File: src/rtl/mul_div_unit.sv
// Iterative unsigned multiply/divide execution stage.
// Accepts one request per WIDTH+1 cycles and returns a single result through the
// register-file write triple (WriteRegister/WriteData/RegWrite).
//
// Ports:
//   clk, rst_n      clock, asynchronous active-low reset
//   start           request strobe, honoured in IDLE or DONE only
//   op              00 MUL low, 01 MUL high, 10 DIV quotient, 11 DIV remainder
//   OperandA        multiplicand / dividend
//   OperandB        multiplier / divisor
//   DestReg         destination register number
//   busy            high while the operation is iterating
//   done            one-cycle result-valid pulse
//   div_zero        divide-by-zero flag, valid with done, held with WriteData
//   WriteData       result, held until the next completion
//   WriteRegister   destination register of the held result
//   RegWrite        write strobe, identical to done
module mul_div_unit #(
  parameter int unsigned WIDTH      = 16,
  parameter int unsigned REG_ADDR_W = 4
) (
  input  logic                  clk,
  input  logic                  rst_n,
  input  logic                  start,
  input  logic [1:0]            op,
  input  logic [WIDTH-1:0]      OperandA,
  input  logic [WIDTH-1:0]      OperandB,
  input  logic [REG_ADDR_W-1:0] DestReg,
  output logic                  busy,
  output logic                  done,
  output logic                  div_zero,
  output logic [WIDTH-1:0]      WriteData,
  output logic [REG_ADDR_W-1:0] WriteRegister,
  output logic                  RegWrite
);

  localparam int unsigned CntW = (WIDTH > 1) ? $clog2(WIDTH) : 1;
  localparam logic [CntW-1:0] LastCnt = CntW'(WIDTH - 1);

  typedef enum logic [1:0] {StIdle, StCalc, StDone} state_e;

  state_e                  state_q, state_d;
  logic [CntW-1:0]         count_q, count_d;
  logic [1:0]              op_q, op_d;
  logic [REG_ADDR_W-1:0]   dest_q, dest_d;
  // MUL: acc = {product high, multiplier/product low}; DIV: acc = {remainder, quotient}.
  logic [2*WIDTH-1:0]      acc_q, acc_d;
  // MUL: multiplicand; DIV: divisor.
  logic [WIDTH-1:0]        opnd_q, opnd_d;
  logic [WIDTH-1:0]        wdata_q, wdata_d;
  logic [REG_ADDR_W-1:0]   wreg_q, wreg_d;
  logic                    dz_q, dz_d;

  logic [WIDTH:0]          mul_sum;
  logic [WIDTH:0]          trial;
  logic [WIDTH:0]          diff;
  logic                    ge;
  logic [2*WIDTH-1:0]      step_acc;

  // One iteration of shift-add multiply or restoring divide.
  always_comb begin
    mul_sum = {1'b0, acc_q[2*WIDTH-1:WIDTH]} + {1'b0, (acc_q[0] ? opnd_q : '0)};
    trial   = acc_q[2*WIDTH-1:WIDTH-1];
    diff    = trial - {1'b0, opnd_q};
    ge      = (trial >= {1'b0, opnd_q});
    if (op_q[1]) begin
      // A zero divisor always "fits": quotient fills with ones, remainder ends as dividend.
      step_acc = {(ge ? diff[WIDTH-1:0] : trial[WIDTH-1:0]), acc_q[WIDTH-2:0], ge};
    end else begin
      step_acc = {mul_sum, acc_q[WIDTH-1:1]};
    end
  end

  always_comb begin
    state_d = state_q;
    count_d = count_q;
    op_d    = op_q;
    dest_d  = dest_q;
    acc_d   = acc_q;
    opnd_d  = opnd_q;
    wdata_d = wdata_q;
    wreg_d  = wreg_q;
    dz_d    = dz_q;
    unique case (state_q)
      StIdle, StDone: begin
        if (start) begin
          state_d = StCalc;
          count_d = '0;
          op_d    = op;
          dest_d  = DestReg;
          if (op[1]) begin
            opnd_d = OperandB;
            acc_d  = {{WIDTH{1'b0}}, OperandA};
          end else begin
            opnd_d = OperandA;
            acc_d  = {{WIDTH{1'b0}}, OperandB};
          end
        end else begin
          state_d = StIdle;
        end
      end
      StCalc: begin
        acc_d   = step_acc;
        count_d = count_q + CntW'(1);
        if (count_q == LastCnt) begin
          state_d = StDone;
          wdata_d = op_q[0] ? step_acc[2*WIDTH-1:WIDTH] : step_acc[WIDTH-1:0];
          wreg_d  = dest_q;
          dz_d    = op_q[1] && (opnd_q == '0);
        end
      end
      default: state_d = StIdle;
    endcase
  end

  always_ff @(posedge clk or negedge rst_n) begin
    if (!rst_n) begin
      state_q <= StIdle;
      count_q <= '0;
      op_q    <= '0;
      dest_q  <= '0;
      acc_q   <= '0;
      opnd_q  <= '0;
      wdata_q <= '0;
      wreg_q  <= '0;
      dz_q    <= 1'b0;
    end else begin
      state_q <= state_d;
      count_q <= count_d;
      op_q    <= op_d;
      dest_q  <= dest_d;
      acc_q   <= acc_d;
      opnd_q  <= opnd_d;
      wdata_q <= wdata_d;
      wreg_q  <= wreg_d;
      dz_q    <= dz_d;
    end
  end

  assign busy          = (state_q == StCalc);
  assign done          = (state_q == StDone);
  assign RegWrite      = done;
  assign div_zero      = dz_q;
  assign WriteData     = wdata_q;
  assign WriteRegister = wreg_q;

endmodule
File: config.mk
export PLATFORM = asap7
export DESIGN_NAME = mul_div_unit
export DESIGN_NICKNAME = d
export VERILOG_FILES = /design/src/rtl/mul_div_unit.sv
export SDC_FILE = /design/constraint.sdc
export NUM_CORES = 1
export LEC_CHECK = 0
export BUFFER_PORTS_ARGS = -buffer_cell BUFx3_ASAP7_75t_R
export CAP_MARGIN = 30
export CORE_UTILIZATION = 50
export CORNER = TC
export CTS_CLUSTER_DIAMETER = 30
export DETAILED_ROUTE_END_ITERATION = 10
export PLACE_DENSITY = 0.7
export SYNTH_ARGS = -nofsm -noshare
export SYNTH_HDL_FRONTEND = slang
export SYNTH_SLANG_ARGS = --single-unit
File: constraint.sdc
# times in ps, capacitances in fF
create_clock -name clk -period 590 [get_ports clk]
set_input_delay 118 -clock clk [delete_from_list [all_inputs] [get_ports clk]]
set_output_delay 118 -clock clk [all_outputs]
set_load 1 [all_outputs]
# [Yosys cells after proc, flatten, opt, wreduce, memory -nomap -nowiden]
# Index checks and enable logic that the tools add are counted.
[op_classes] n_addsub=3 magnitude_cmp=1 eq_ne=5 muxes=13 n_reduce_logical=8
[ops] operator="2-to-1 mux 16 bit" count=5
[ops] operator="2-to-1 mux 32 bit" count=2
[ops] operator="one-hot mux 32 bit (2 select lines)" count=1
[ops] operator="adder 16 x 16 -> 17 bit" count=1
[ops] operator=">= comparator 17 x 16 -> 1 bit" count=1
[ops] operator="logical NOT 16 bit" count=1
[ops] operator="subtractor 16 bit" count=1
[ops] operator="one-hot mux 4 bit (2 select lines)" count=1
[ops] operator="AND reduction 2 bit" count=3
[ops] operator="adder 4 x 1 -> 4 bit, second input constant" count=1
[ops] operator="== test 4 bit, second input constant" count=1
[ops] operator="2-to-1 mux 4 bit" count=1
[ops] operator="one-hot mux 2 bit (2 select lines)" count=1
[ops] operator="== test 2 x 1 -> 1 bit, second input constant" count=1
[ops] operator="== test 2 bit, second input constant" count=1
[ops] operator="logical NOT 2 bit" count=1
[ops] operator="2-to-1 mux 2 bit" count=1
[ops] operator="inequality test 2 x 1 -> 1 bit, second input constant" count=1
[ops] operator="inequality test 2 bit, second input constant" count=1
[ops] operator="nonzero test 2 bit" count=1
[ops] operator="OR reduction 2 bit" count=1
[ops] operator="logical AND 1 bit" count=1
[ops] operator="2-to-1 mux 1 bit" count=1
[word_totals] reg_bits=81

# [Longest topological paths before layout]
# Gate-level depths: netlist of run 1.
[depth] ltp_word=4 ltp_mapped=14

# [Worst setup path after synthesis of run 1]
# OpenSTA, ideal clock, no wires.
[synth_timing] path_kind="flip-flop to flip-flop" start="reg acc_q[0]" end="reg wdata_q[13], in the netlist WriteData[13]" setup_time_ps=28.4 arrival_ps=468.0 slack_ps=93.6 path_stages_with_launch=15 n_path_buf=3 path_cell_list="DFFASRHQNx1 > BUFx3 > BUFx2 > BUFx2 > OR3x1 > FAx1 > INVx1 > OR3x1 > NAND3x1 > AO21x1 > AO32x1 > AO21x1 > XNOR2x2 > OR3x1 > AOI22x1"
[synth_via] elab_chain_len=4
[synth_rtl] item="start: declaration" line="47" text="logic [2*WIDTH-1:0] acc_q, acc_d;"
[synth_rtl] item="start signal: assignment" line="122" text="acc_q <= '0;"
[synth_rtl] item="start signal: assignment" line="132" text="acc_q <= acc_d;"
[synth_rtl] item="2-to-1 mux 16 bit" line="62" text="mul_sum = {1'b0, acc_q[2*WIDTH-1:WIDTH]} + {1'b0, (acc_q[0] ? opnd_q : '0)};"
[synth_rtl] item="adder 16 x 16 -> 17 bit" line="62"
[synth_rtl] item="2-to-1 mux 32 bit" line="66" text="if (op_q[1]) begin"
[synth_rtl] item="2-to-1 mux 16 bit" line="107" text="wdata_d = op_q[0] ? step_acc[2*WIDTH-1:WIDTH] : step_acc[WIDTH-1:0];"
[synth_rtl] item="end signal: assignment" line="134" text="wdata_q <= wdata_d;"
[synth_rtl] item="end: declaration" line="50" text="logic [WIDTH-1:0] wdata_q, wdata_d;"
# No other way between the ends.
# A chain may end at the register's enable or synchronous reset.

# [Final worst setup path of run 1]
[layout_timing] start="reg state_q[0]" end="out busy"
[layout_via] elab_chain_len=1
[layout_rtl] item="start: declaration" line="42" text="state_e state_q, state_d;"
[layout_rtl] item="start signal: assignment" line="118" text="state_q <= StIdle;"
[layout_rtl] item="start signal: assignment" line="128" text="state_q <= state_d;"
[layout_rtl] item="== test 2 x 1 -> 1 bit" line="140" text="assign busy = (state_q == StCalc);"
[layout_rtl] item="end: declaration" line="29" text="output logic busy,"
# No other way between the ends.

==> run summary, run 1 <==
The number of I/O port buffers is 64. The tools report the synthesized instance count as 846. The clock period could shrink to 468.2 ps. After detailed routing, the M3 layer carries 1253 um of wire. The share of power burned in combinational logic is 0.719. The floorplan core area is 215.7 um^2. The run gives 7262 as the number of global-route vias before repair.

TritonCTS created 9 clock buffers. For the final design utilization, the log shows 0.5545. The run gives 3 as the depth of the CTS H-tree. In this run the power density over the cells is 16120 nW/um^2. The worst register-to-register path ends at WriteData[15].

The worst register-to-register path begins at acc_q[0]. For the total length of routed wires, the log shows 2633 um. The run gives 2000 um as the HPWL after detailed placement.

The pin slew with the least headroom to its limit was 238.5 ps; the number of buffers added for setup after CTS was 0. The initialized floorplan defines 54 standard-cell rows. The tools report the flop-to-flop setup slack as 123 ps. The share of layout cells above drive strength 1 is 0.3655, and the number of cells in the finished layout apart from fillers is 1060.

The remaining global-route overflow was 0; the detailed-routing iteration count for the pre-antenna-repair pass was 4. The number of violations reported at the end of detailed-routing iteration 0 was 256; the static leakage was 81.88 nW. After clock tree synthesis, the repair step resized 0 gates.

CTS saw 81 sinks. The worst setup path is of the flop to output port kind. TritonCTS built the clock tree.

Entering global routing, the biggest net connects 66 pins. The worst hold path cell count is 1. The share of synthesized registers carrying an async set or reset is 1.000, and the switching power as a share of total power is 0.4567.

The startpoint of the worst hold path is WriteData[13]. Summing every instance area after synthesis gives 110.5 um^2. The run gives 1043 as the total placed cells including tap cells. Number of nets in the final layout: 990.

In this run, synthesis produced a sequential element count of 81. The logs give 67 ps for the latest clock arrival within the worst-skew pair and 0.1124 for the global router's overall resource usage. The M2 wire length is 981 um, and the mean routed wirelength per cell is 2.484 um. In the routed layout, each cell is associated on average with a via count of 7.939.

Sequential cell fraction of total power: 0.227. The total chip power is 1.929 mW. The tool flagged a number of max-cap violations equal to 0. For this design the top-level I/O count stands at 65. The vertical die dimension came out at 16.86 um.

The die covers 284.4 um^2. Setup slack closes at 121.8 ps. Antenna violation net count after detailed routing: 0. The worst max-slew margin expressed relative to the limit was 0.2546.

The cell count of the worst reg-to-reg path was 11; the critical path data arrival time was 350 ps. The number of max-slew violations in the final report came out at 0. Counting along the longest clock path gives a buffer depth of 2.

The fraction of power consumed by the clock network is 0.054, and the average cell area after synthesis is 0.1306 um^2. The clock-pin slew on the worst setup and hold paths was 28 ps. The first-pass GRT wire length was 3990 um; the final count of hold timing violations was 0. The horizontal die dimension was 16.86 um.

The warning count from the yosys run came out at 1. For this run, the leading register cell type out of synthesis is DFFASRHQNx1_ASAP7_75t_R. The logs give 2.136 GHz for the maximum achievable frequency and 0 for the antenna diode count.

The worst-case IR drop observed on VDD is 4.905 mV. The flow ran to the end, and the final reports show no timing, DRC or antenna violations. After detailed routing, the M4 layer carries 346 um of wire. Type of the most critical hold path: flop to flop. The total net switching power was 0.8809 mW. For the final database, setup skew stands at 4.988 ps. The final period utilization was 0.7935; the count of unique library cells instantiated by Yosys was 46. The final sum of negative setup slack is 0 ps. The final route contains 8415 vias. In this run the worst path has a maximum fanout of 19. The placer congestion estimate was 0.6058; the number of failing setup endpoints in the final timing report was 0. Category of the worst setup path capture point: an output port. Prior to clock tree synthesis, the placed netlist has a worst setup slack of 109.4 ps. The layout overhead on the synthesized area was 8.303%.

For this run, design rule violations remaining after detail routing come to 0. Setup repair after global routing left no endpoint under its margin. The worst setup path is launched from a flop. Internal power comes to 1.048 mW. For hold timing, the worst endpoint is WriteData[13]. The logs give 0.5120 for the starting density of the core and 0.2780 for the share of the yosys chip area belonging to registers.

The root buffer selected by CTS is BUFx4_ASAP7_75t_R. Hold repair after CTS inserted 0 buffers. For the worst setup path, the data required time is 472 ps.
[worst max path at each step]
stage,from,depth (start not counted),to
detailed placement,acc_q[20],9,WriteData[1]
finish,state_q[0],4,busy
global route,state_q[0],4,busy
CTS,acc_q[20],9,WriteData[1]
global placement,acc_q[20],9,WriteData[1]
floorplan,acc_q[0],14,WriteData[13]
[metal layers]
layer / up-vias / share of wire / GRT usage
M1: 3074 / - / -
M2: 4728 / 0.37 / 0.2779
M3: 563 / 0.48 / 0.2145
M4: 50 / 0.13 / 0.03560
M5: 0 / 0.020 / 0.02095
M6: 0 / 0 / 0
M7: - / 0 / 0
[final cells by class]
class | count | area (um^2)
tie | 81 | 3.543
multi-input combinational | 612 | 69.84
inverter | 85 | 3.805
clock inverter | 6 | 0.6124
sequential | 81 | 30.71
clock buffer | 10 | 1.123
fill | 1166 | 96.10
tap | 108 | 3.149
timing repair buffer | 77 | 6.853
[critical path, cell delays in order, from the launching register on]
cell	delay (ps)
DFFASRHQNx1_ASAP7_75t_R	83
INVx1_ASAP7_75t_R	33
NAND2x1_ASAP7_75t_R	105
INVx1_ASAP7_75t_R	33
BUFx3_ASAP7_75t_R	28
[logic make-up (layout without fill, tap and decap cells)]
logic type                 count (synthesis)  in the layout  share of synthesized area
AOI/OAI and AO/OA                        295            295                     0.3303
and+or+nand+nor                          253            253                     0.2108
buffers and inverters                    152            178                    0.08936
DFF                                       81             81                     0.2780
xor gates and xnor gates                  51             51                    0.07445
adders and majority gates                 13             13                    0.01676
other                                      1             81                  0.0003960
[per-stage QoR]
stage / hold slack (ps) / area (um^2)
after floorplan: 55.20 / 114.0
after global placement: 57.46 / 117.7
after detailed placement: 58.88 / 117.7
after CTS: 57.91 / 119.4
after global routing: 59.82 / 119.6
final: 57.36 / 119.6
[power groups by stage]
stage          Sequential (mW)  Combinational [mW]  Clock, mW
5_1_grt                  0.444                1.44      0.111
3_3_place_gp             0.439                1.37          0
2_1_floorplan            0.347                1.32          0
3_5_place_dp             0.440                1.37          0
6_report                 0.437                1.39      0.105
4_1_cts                  0.434                1.38      0.106
[placed cells by master, fill, tap and decap left out, types with 5 or more instances in the layout]
master | netlist | final
AND2x2_ASAP7_75t_R | 70 | 70
AND3x1_ASAP7_75t_R | 25 | 25
AND4x1_ASAP7_75t_R | 7 | 7
AO211x2_ASAP7_75t_R | 5 | 5
AO21x1_ASAP7_75t_R | 79 | 79
AO221x1_ASAP7_75t_R | 24 | 24
AO22x1_ASAP7_75t_R | 8 | 8
AO31x2_ASAP7_75t_R | 6 | 6
AO32x1_ASAP7_75t_R | 10 | 10
AOI211x1_ASAP7_75t_R | 15 | 15
AOI21x1_ASAP7_75t_R | 32 | 32
AOI22x1_ASAP7_75t_R | 5 | 5
BUFx3_ASAP7_75t_R | 6 | 76
BUFx4_ASAP7_75t_R | 0 | 9
DFFASRHQNx1_ASAP7_75t_R | 81 | 81
INVx1_ASAP7_75t_R | 80 | 80
MAJx2_ASAP7_75t_R | 11 | 11
NAND2x1_ASAP7_75t_R | 59 | 59
NOR2x1_ASAP7_75t_R | 33 | 33
NOR3x1_ASAP7_75t_R | 5 | 5
OA211x2_ASAP7_75t_R | 33 | 33
OA21x2_ASAP7_75t_R | 42 | 42
OA31x2_ASAP7_75t_R | 11 | 11
OAI21x1_ASAP7_75t_R | 8 | 8
OAI22x1_ASAP7_75t_R | 11 | 11
OR2x2_ASAP7_75t_R | 18 | 18
OR3x1_ASAP7_75t_R | 19 | 19
OR4x1_ASAP7_75t_R | 5 | 5
TIEHIx1_ASAP7_75t_R | 1 | 81
XNOR2x2_ASAP7_75t_R | 42 | 42
XOR2x2_ASAP7_75t_R | 6 | 6
[synth_stat cells (2+ instances only)]
| library cell | number | area (um^2) |
|---|---|---|
| DFFASRHQNx1_ASAP7_75t_R | 81 | 30.71 |
| INVx1_ASAP7_75t_R | 80 | 3.499 |
| AO21x1_ASAP7_75t_R | 79 | 6.911 |
| AND2x2_ASAP7_75t_R | 70 | 6.124 |
| NAND2x1_ASAP7_75t_R | 59 | 5.161 |
| BUFx2_ASAP7_75t_R | 46 | 3.353 |
| OA21x2_ASAP7_75t_R | 42 | 4.287 |
| XNOR2x2_ASAP7_75t_R | 42 | 6.736 |
| NOR2x1_ASAP7_75t_R | 33 | 2.887 |
| OA211x2_ASAP7_75t_R | 33 | 3.849 |
| AOI21x1_ASAP7_75t_R | 32 | 3.732 |
| AND3x1_ASAP7_75t_R | 25 | 2.187 |
| AO221x1_ASAP7_75t_R | 24 | 3.499 |
| OR3x1_ASAP7_75t_R | 19 | 1.662 |
| OR2x2_ASAP7_75t_R | 18 | 1.575 |
| AOI211x1_ASAP7_75t_R | 15 | 2.624 |
| MAJx2_ASAP7_75t_R | 11 | 1.443 |
| OA31x2_ASAP7_75t_R | 11 | 2.406 |
| OAI22x1_ASAP7_75t_R | 11 | 1.604 |
| AO32x1_ASAP7_75t_R | 10 | 1.166 |
| BUFx6f_ASAP7_75t_R | 10 | 1.458 |
| AO22x1_ASAP7_75t_R | 8 | 1.050 |
| OAI21x1_ASAP7_75t_R | 8 | 0.9331 |
| AND4x1_ASAP7_75t_R | 7 | 0.7144 |
| AO31x2_ASAP7_75t_R | 6 | 1.400 |
| BUFx3_ASAP7_75t_R | 6 | 0.5249 |
| XOR2x2_ASAP7_75t_R | 6 | 0.9623 |
| AO211x2_ASAP7_75t_R | 5 | 1.166 |
| AOI22x1_ASAP7_75t_R | 5 | 0.7290 |
| NOR3x1_ASAP7_75t_R | 5 | 0.8019 |
| OR4x1_ASAP7_75t_R | 5 | 0.5103 |
| AND5x1_ASAP7_75t_R | 4 | 0.4666 |
| BUFx4f_ASAP7_75t_R | 4 | 0.4666 |
| INVx2_ASAP7_75t_R | 4 | 0.2333 |
| NAND3x1_ASAP7_75t_R | 4 | 0.6415 |
| AND2x4_ASAP7_75t_R | 3 | 0.4374 |
| AOI221x1_ASAP7_75t_R | 3 | 0.6124 |
| XNOR2x1_ASAP7_75t_R | 3 | 0.5249 |
| FAx1_ASAP7_75t_R | 2 | 0.4082 |
[state kept, by name, summed over array words and instances, names as in the netlist]
name and cells:
opnd_q 16, op_q 2, acc_q 32, WriteRegister 4
state_q 2, count_q 4, div_zero 1, WriteData 16
dest_q 4
Note: power is estimated with default switching activity, not from simulation.
==> inputs of run 2 (changes only) <==
Clock period 590 ps to 480 ps, I/O delays scaled along.
==> run 2 against run 1 <==
Sequential share of layout area decreased by 0.45 points; non-clock buffer count grew 23; cell count is 2.2% higher; core utilization is 0.98 points higher.
==> run summary, run 2 (synthesized netlist as in run 1, its figures left out) <==
For this run, the top clock speed supported by timing is 2.277 GHz. TritonCTS built the clock tree. The HPWL after detailed placement is 2086 um (+4.3%), and the largest net degree at the start of global routing is 63 (-4.5%). The total length of routed wires is 2705 um (+2.7%), and the number of buffers created by CTS is 9 (unchanged). The tools report the final routed DRC violation total as 0 (unchanged). STA classifies the critical path endpoint as a flop.

The run gives 84.46 nW (+3.2%) as the static leakage. Worst path setup slack after routing: 40.91 ps (-80.92 ps). The I/O pin count was 65 (unchanged). The die outline area came out at 284.4 um^2 (unchanged).

The flip-flop count of the largest register after layout came out at 32 (unchanged). The largest driver fanout on the critical path is 6 (-13), and the layout overhead on the synthesized area is 10.22%. The number of max-slew violations in the final report came out at 0 (unchanged). In this run the worst setup path begins at opnd_q[0].

The tools report the floorplan core area as 215.7 um^2 (unchanged). The worst endpoint required time came out at 528 ps (+56 ps). The power density over the cells is 19880 nW/um^2 (+23%).

The placer congestion estimate is 0.6212 (+2.5%). For the number of buffers added for setup after CTS, the log shows 0 (unchanged). Cell count of the worst reg-to-reg path: 11 (unchanged). The run gives 487 ps (+137 ps) as the critical path data arrival time.

The logs give 0.1155 (+0.003133) for the global router's overall resource usage and 1013 (+2.3%) for the number of nets in the final layout. The post-route worst hold slack is 41.96 ps (-15.41 ps), and the vertical die dimension is 16.86 um (unchanged). The starting density of the core is 0.5120 (unchanged).

The max-capacitance violation count is 0 (unchanged). The number of gates resized after cts is 0 (unchanged). The clock-pin slew on the worst setup and hold paths is 27 ps (about the same), and the latest clock arrival within the worst-skew pair is 67 ps (about the same). The logs give 54 (unchanged) for the row count and 0 (unchanged) for the antenna violation net count after detailed routing. The top cell types in the final layout, fill and taps aside, are BUFx3_ASAP7_75t_R, DFFASRHQNx1_ASAP7_75t_R, TIEHIx1_ASAP7_75t_R. The logs give 4 (unchanged) for the detailed-routing iteration count for the pre-antenna-repair pass and 41 ps (-82 ps) for the flop-to-flop setup slack. The run finished with clean final reports.

Leaving out fill and tap cells, the most frequent cell in the layout is BUFx3_ASAP7_75t_R. For the total chip power, the log shows 2.421 mW (+26%). Number of vias after detailed routing: 8515 (+1.2%). Endpoint of the worst setup timing path: WriteData[13]. The tools report the sort of element at the start of the critical path as a flop.

The remaining global-route overflow is 0 (unchanged), and the number of failing setup endpoints in the final timing report is 0 (unchanged). The share of layout cells above drive strength 1 came out at 0.3805 (+0.01497). The placement-stage worst setup slack came out at 43.93 ps (-65.50 ps). The worst register-to-register path begins at opnd_q[0].

The run gives 0 (unchanged) as the antenna diode count. The run gives 0 (unchanged) as the final count of hold timing violations. The logs give 5.217 mV (+6.4%) for the maximum resistive drop on vdd and 0 (unchanged) for the number of buffers added to fix hold violations after cts. Root buffer selected by CTS: BUFx4_ASAP7_75t_R. The worst register-to-register path ends at WriteData[13]. The final sum of negative setup slack is 0 ps (unchanged), and the final period utilization is 0.9148.

The clock skew after layout came out at 4.601 ps (-0.3866 ps). Worst max-slew margin expressed relative to the limit: 0.2145 (-0.04013). Setup repair after global routing left no endpoint under its margin. The vias per cell is 7.862 (-0.96%). The horizontal die dimension came out at 16.86 um (unchanged). The number of global-route vias before repair is 7376 (+1.6%), and the number of violations reported at the end of detailed-routing iteration 0 is 296 (+16%). Mean routed wirelength per cell: 2.498 um (+0.55%). The top register by number of flip-flops was acc_q. The number of I/O port buffers is 64 (unchanged). The critical path class is flop to flop. The first-pass GRT wire length is 4088 um (+2.5%). The run gives 3 (unchanged) as the depth of the CTS H-tree. For the number of sinks driven by the clock tree, the log shows 81 (unchanged). Pin slew with the least headroom to its limit: 251.4 ps (+12.84 ps).

Maximum buffer depth of the clock tree: 2 (unchanged). The path class of the tightest hold or removal check is input port to async pin. Counting I/O delays and the setup requirement, the final critical path takes 439.1 ps.
## run 2: area by class of cell
cell class | instances | area (um^2)
tap | 108 | 3.149
clock inverter | 3 | 0.2770
sequential | 81 | 30.71
multi-input combinational | 612 | 69.84
timing repair buffer | 100 | 8.981
fill | 1175 | 93.98
inverter | 85 | 3.805
tie | 81 | 3.543
clock buffer | 13 | 1.443
## run 2: worst min path at each step
stage	startpoint	to	slack, ps	cells after the start
6_report	rst_n	opnd_q[9]	42	1
5_1_grt	DestReg[3]	dest_q[3]	39	2
4_1_cts	DestReg[0]	dest_q[0]	42	2
3_5_place_dp	WriteData[4]	WriteData[4]	58	1
3_3_place_gp	WriteData[13]	WriteData[13]	57	1
2_1_floorplan	WriteData[1]	WriteData[1]	55	1
## run 2: critical path, stage by stage, from the launching register on
cell                     delay, ps
DFFASRHQNx1_ASAP7_75t_R         84
OR3x1_ASAP7_75t_R               45
FAx1_ASAP7_75t_R                32
INVx1_ASAP7_75t_R               27
OR3x1_ASAP7_75t_R               40
NAND3x1_ASAP7_75t_R             27
AO21x1_ASAP7_75t_R              24
AO32x1_ASAP7_75t_R              31
AO21x1_ASAP7_75t_R              25
XNOR2x2_ASAP7_75t_R             38
OR3x1_ASAP7_75t_R               31
AOI22x1_ASAP7_75t_R             16
## run 2: metal layers
metal	part of all wire	up-vias	global-route usage	wire (um)
M1	-	3121	-	-
M2	0.36	4675	0.2722	970
M3	0.48	656	0.2293	1297
M4	0.14	63	0.04211	375
M5	0.023	0	0.01894	61
M6	0	0	0	0
M7	0	-	0	0
## run 2: power breakdown
part           internal, mW  switching, mW  total (mW)
combinational         0.918          0.890        1.81
sequential            0.351          0.129       0.481
clock                0.0570         0.0748       0.132
total                  1.33           1.09        2.42
## run 2: stage by stage
| stage | std cells | utilization | area [um^2] |
|---|---|---|---|
| after global routing | 1083 | 0.5643 | 121.7 |
| after detailed placement | 1067 | 0.5564 | 120.0 |
| after floorplan | 926 | - | 114.0 |
| after global placement | 1067 | 0.5564 | 120.0 |
| after CTS | 1083 | 0.5643 | 121.7 |
| final | 1083 | 0.5643 | 121.7 |
==> inputs of run 3 (changes only) <==
Settings changed: REMOVE_ABC_BUFFERS from default to 1.
==> run 3 against run 2 <==
Total power shrank 0.51%; clock power shrank 5%; sequential share of layout area shrank 0.075 points; sequential power shrank 4%; clock skew grew 0.79 ps; die area is the same; fmax shrank 1.3%; wire length shrank 2.6%; critical endpoint is now WriteData[15]; highest routed layer unchanged.
==> run summary, run 3 (synthesized netlist as in run 1, its figures left out) <==
The library cell used most frequently in the layout, excluding fill and tap cells, is BUFx3_ASAP7_75t_R. The final period utilization works out to 0.9268 (+0.01206). The number of failing setup endpoints in the final timing report was 0 (unchanged). The flip-flop count of the largest register after layout works out to 32 (unchanged). The die outline area is 284.4 um^2 (unchanged), and the largest incremental delay on the critical path is 77 ps (-6 ps). TritonCTS built the clock tree. The detailed-routing iteration count for the pre-antenna-repair pass was 4 (unchanged); the remaining global-route overflow was 0 (unchanged).

For the number of sinks driven by the clock tree, the log shows 81 (unchanged). The routed wire length on M3 was 1374 um (+5.9%). Vertical die dimension: 16.86 um (unchanged).

The run gives 1988 um (-4.7%) as the HPWL after detailed placement. The critical path is of the flop to flop type. The most critical setup path has its endpoint at WriteData[15]. Number of buffers created by CTS: 9 (unchanged).

The pin slew with the least headroom to its limit is 209.9 ps (-41.45 ps). Traced cell by cell, the critical path runs through OR3x1 -> FAx1 -> INVx1 -> OR3x1 -> AO31x2 -> AO221x1 -> AO21x1 -> AOI221x1 -> OA31x2 -> AO31x2 -> AO221x2. The number of nets in the final layout is 1017 (+0.39%), and the final sum of negative setup slack is 0 ps (unchanged). The end of the worst register-to-register path was WriteData[15].

The tools report the I/O pin count as 65 (unchanged). In the layout the commonest cells are BUFx3_ASAP7_75t_R, DFFASRHQNx1_ASAP7_75t_R, TIEHIx1_ASAP7_75t_R. The logs give 0 (unchanged) for the number of gates resized after cts and 2.248 GHz (-1.3%) for the maximum achievable frequency.

The global router's overall resource usage was 0.1123 (-0.003234); the final-layout fill cell count was 1183 (+0.68%). Sort of element at the start of the critical path: a flop. The area growth from synthesis to layout is 10.55%.

Horizontal die dimension: 16.86 um (unchanged). Critical path data arrival time: 493 ps (+6 ps). M2 wire length: 937 um (-3.4%). The logs give 1.086 mW (-0.75%) for the total net switching power and 4044 um (-1.1%) for the first-pass GRT wire length.

The fraction of power consumed by the clock network was 0.052 (-0.002); the mean routed wirelength per cell was 2.424 um (-2.9%). The total length of routed wires came out at 2635 um (-2.6%). The highest layer touched by signal routing is M5.

The switching power as a share of total power works out to 0.4510 (-0.001068). The run finished with clean final reports. The internal power consumption is 1.322 mW (-0.32%), and the power density over the cells is 19720 nW/um^2 (-0.81%).

For the routed length on M4, the log shows 285 um (-24%). The largest individual stage delay along the critical path comes from the cell DFFASRHQNx1_ASAP7_75t_R. The launching instance or port of the critical path is acc_q[16].

The antenna violation net count after detailed routing was 0 (unchanged). The sequential cell fraction of total power was 0.192 (-0.007); the placer congestion estimate was 0.5933 (-4.5%). The cell count of the worst reg-to-reg path is 11 (unchanged). The tools report the root buffer selected by CTS as BUFx4_ASAP7_75t_R. The final routed DRC violation total came out at 0 (unchanged).

The tools report the worst max-slew margin expressed relative to the limit as 0.3440 (+0.1295). The largest net degree at the start of global routing is 59 (-6.3%), and the share of layout cells above drive strength 1 is 0.3830 (+0.002531). The logs give 0 (unchanged) for the antenna diode count and 35 ps (-6 ps) for the flop-to-flop setup slack.

The final count of hold timing violations is 0 (unchanged), and the maximum resistive drop on vdd is 4.633 mV (-11%). The max-capacitance violation count is 0 (unchanged), and the clock-pin slew on the worst setup and hold paths is 29 ps (+2 ps). The clock skew after layout was 5.394 ps (+0.7931 ps); the number of violations reported at the end of detailed-routing iteration 0 was 307 (+3.7%).

The startpoint identified for the worst register-to-register timing path is acc_q[16]. The logs give 215.7 um^2 (unchanged) for the floorplan core area and 8494 (-0.25%) for the number of vias after detailed routing. Number of I/O port buffers: 64 (unchanged). For the number of buffers added to fix hold violations after cts, the log shows 0 (unchanged). The vias per cell is 7.814 (-0.61%). The logs give 54 (unchanged) for the row count and 2 (unchanged) for the maximum buffer depth of the clock tree. Category of the worst setup path capture point: a flop. Setup repair after global routing left no endpoint under its margin.

For the latest clock arrival within the worst-skew pair, the log shows 67 ps (about the same). The type of the most critical hold path is input port to flop. Worst path setup slack after routing: 35.13 ps (-5.788 ps). The static leakage is 84.56 nW (+0.11%). The depth of the CTS H-tree was 3 (unchanged); the starting density of the core was 0.5120 (unchanged). The number of buffers added for setup after CTS came out at 0 (unchanged). The run gives 7420 (+0.60%) as the number of global-route vias before repair. Worst endpoint required time: 528 ps (about the same). For the placement-stage worst setup slack, the log shows 37.12 ps (-6.803 ps). The number of max-slew violations in the final report was 0 (unchanged).

The largest driver fanout on the critical path is 4 (-2). The share of power burned in combinational logic was 0.755 (+0.008); the final critical path time including I/O delays and setup was 444.9 ps (+5.788 ps). The register with the most flip-flops in the final layout is acc_q.
[run 3: final cells by class]
class / count / area, um^2 / area share
clock inverter: 5 / 0.6561 / 0.005373
sequential: 81 / 30.71 / 0.2515
timing repair buffer: 104 / 9.215 / 0.07546
tie: 81 / 3.543 / 0.02901
multi-input combinational: 612 / 69.84 / 0.5719
tap: 108 / 3.149 / 0.02579
inverter: 85 / 3.805 / 0.03116
clock buffer: 11 / 1.196 / 0.009791
[run 3: worst min-delay path by stage]
stage / startpoint / to / cells past startpoint
after floorplan: WriteData[1] / WriteData[1] / 1
after global placement: WriteData[13] / WriteData[13] / 1
after detailed placement: WriteData[1] / WriteData[1] / 1
after CTS: DestReg[1] / dest_q[1] / 2
after global routing: DestReg[1] / dest_q[1] / 2
final: DestReg[1] / dest_q[1] / 2
[run 3: power by group through the flow]
| stage | Clock [mW] | Combinational, mW | Sequential [mW] |
|---|---|---|---|
| finish | 0.126 | 1.82 | 0.463 |
| detailed placement | 0 | 1.80 | 0.469 |
| CTS | 0.127 | 1.81 | 0.463 |
| global placement | 0 | 1.80 | 0.468 |
| floorplan | 0 | 1.41 | 0.550 |
| global route | 0.134 | 1.89 | 0.470 |
[run 3: metal layers]
metal  vias up  GRT usage
M4          48    0.02313
M2        4723     0.2646
M6           0          0
M5           0    0.01392
M1        3131          -
M7           -          0
M3         592     0.2399
[run 3: critical path, delay by kind of cell, from the launching register on]
kind | cells | cell delay, ps
buffers and inverters | 1 | 28
DFF | 1 | 77
adders and majority gates | 1 | 39
AOI/OAI and AO/OA | 7 | 196
and+or+nand+nor | 2 | 85
[run 3: per-stage QoR]
stage,power [mW],util,std cells,hold WS [ps],area (um^2)
final,2.408,0.5660,1087,43.80,122.1
after CTS,2.399,0.5660,1087,42.51,122.1
after global placement,2.265,0.5574,1071,57.28,120.3
after floorplan,1.957,-,859,55.20,107.9
after global routing,2.494,0.5660,1087,37.65,122.1
after detailed placement,2.272,0.5574,1071,57.10,120.3
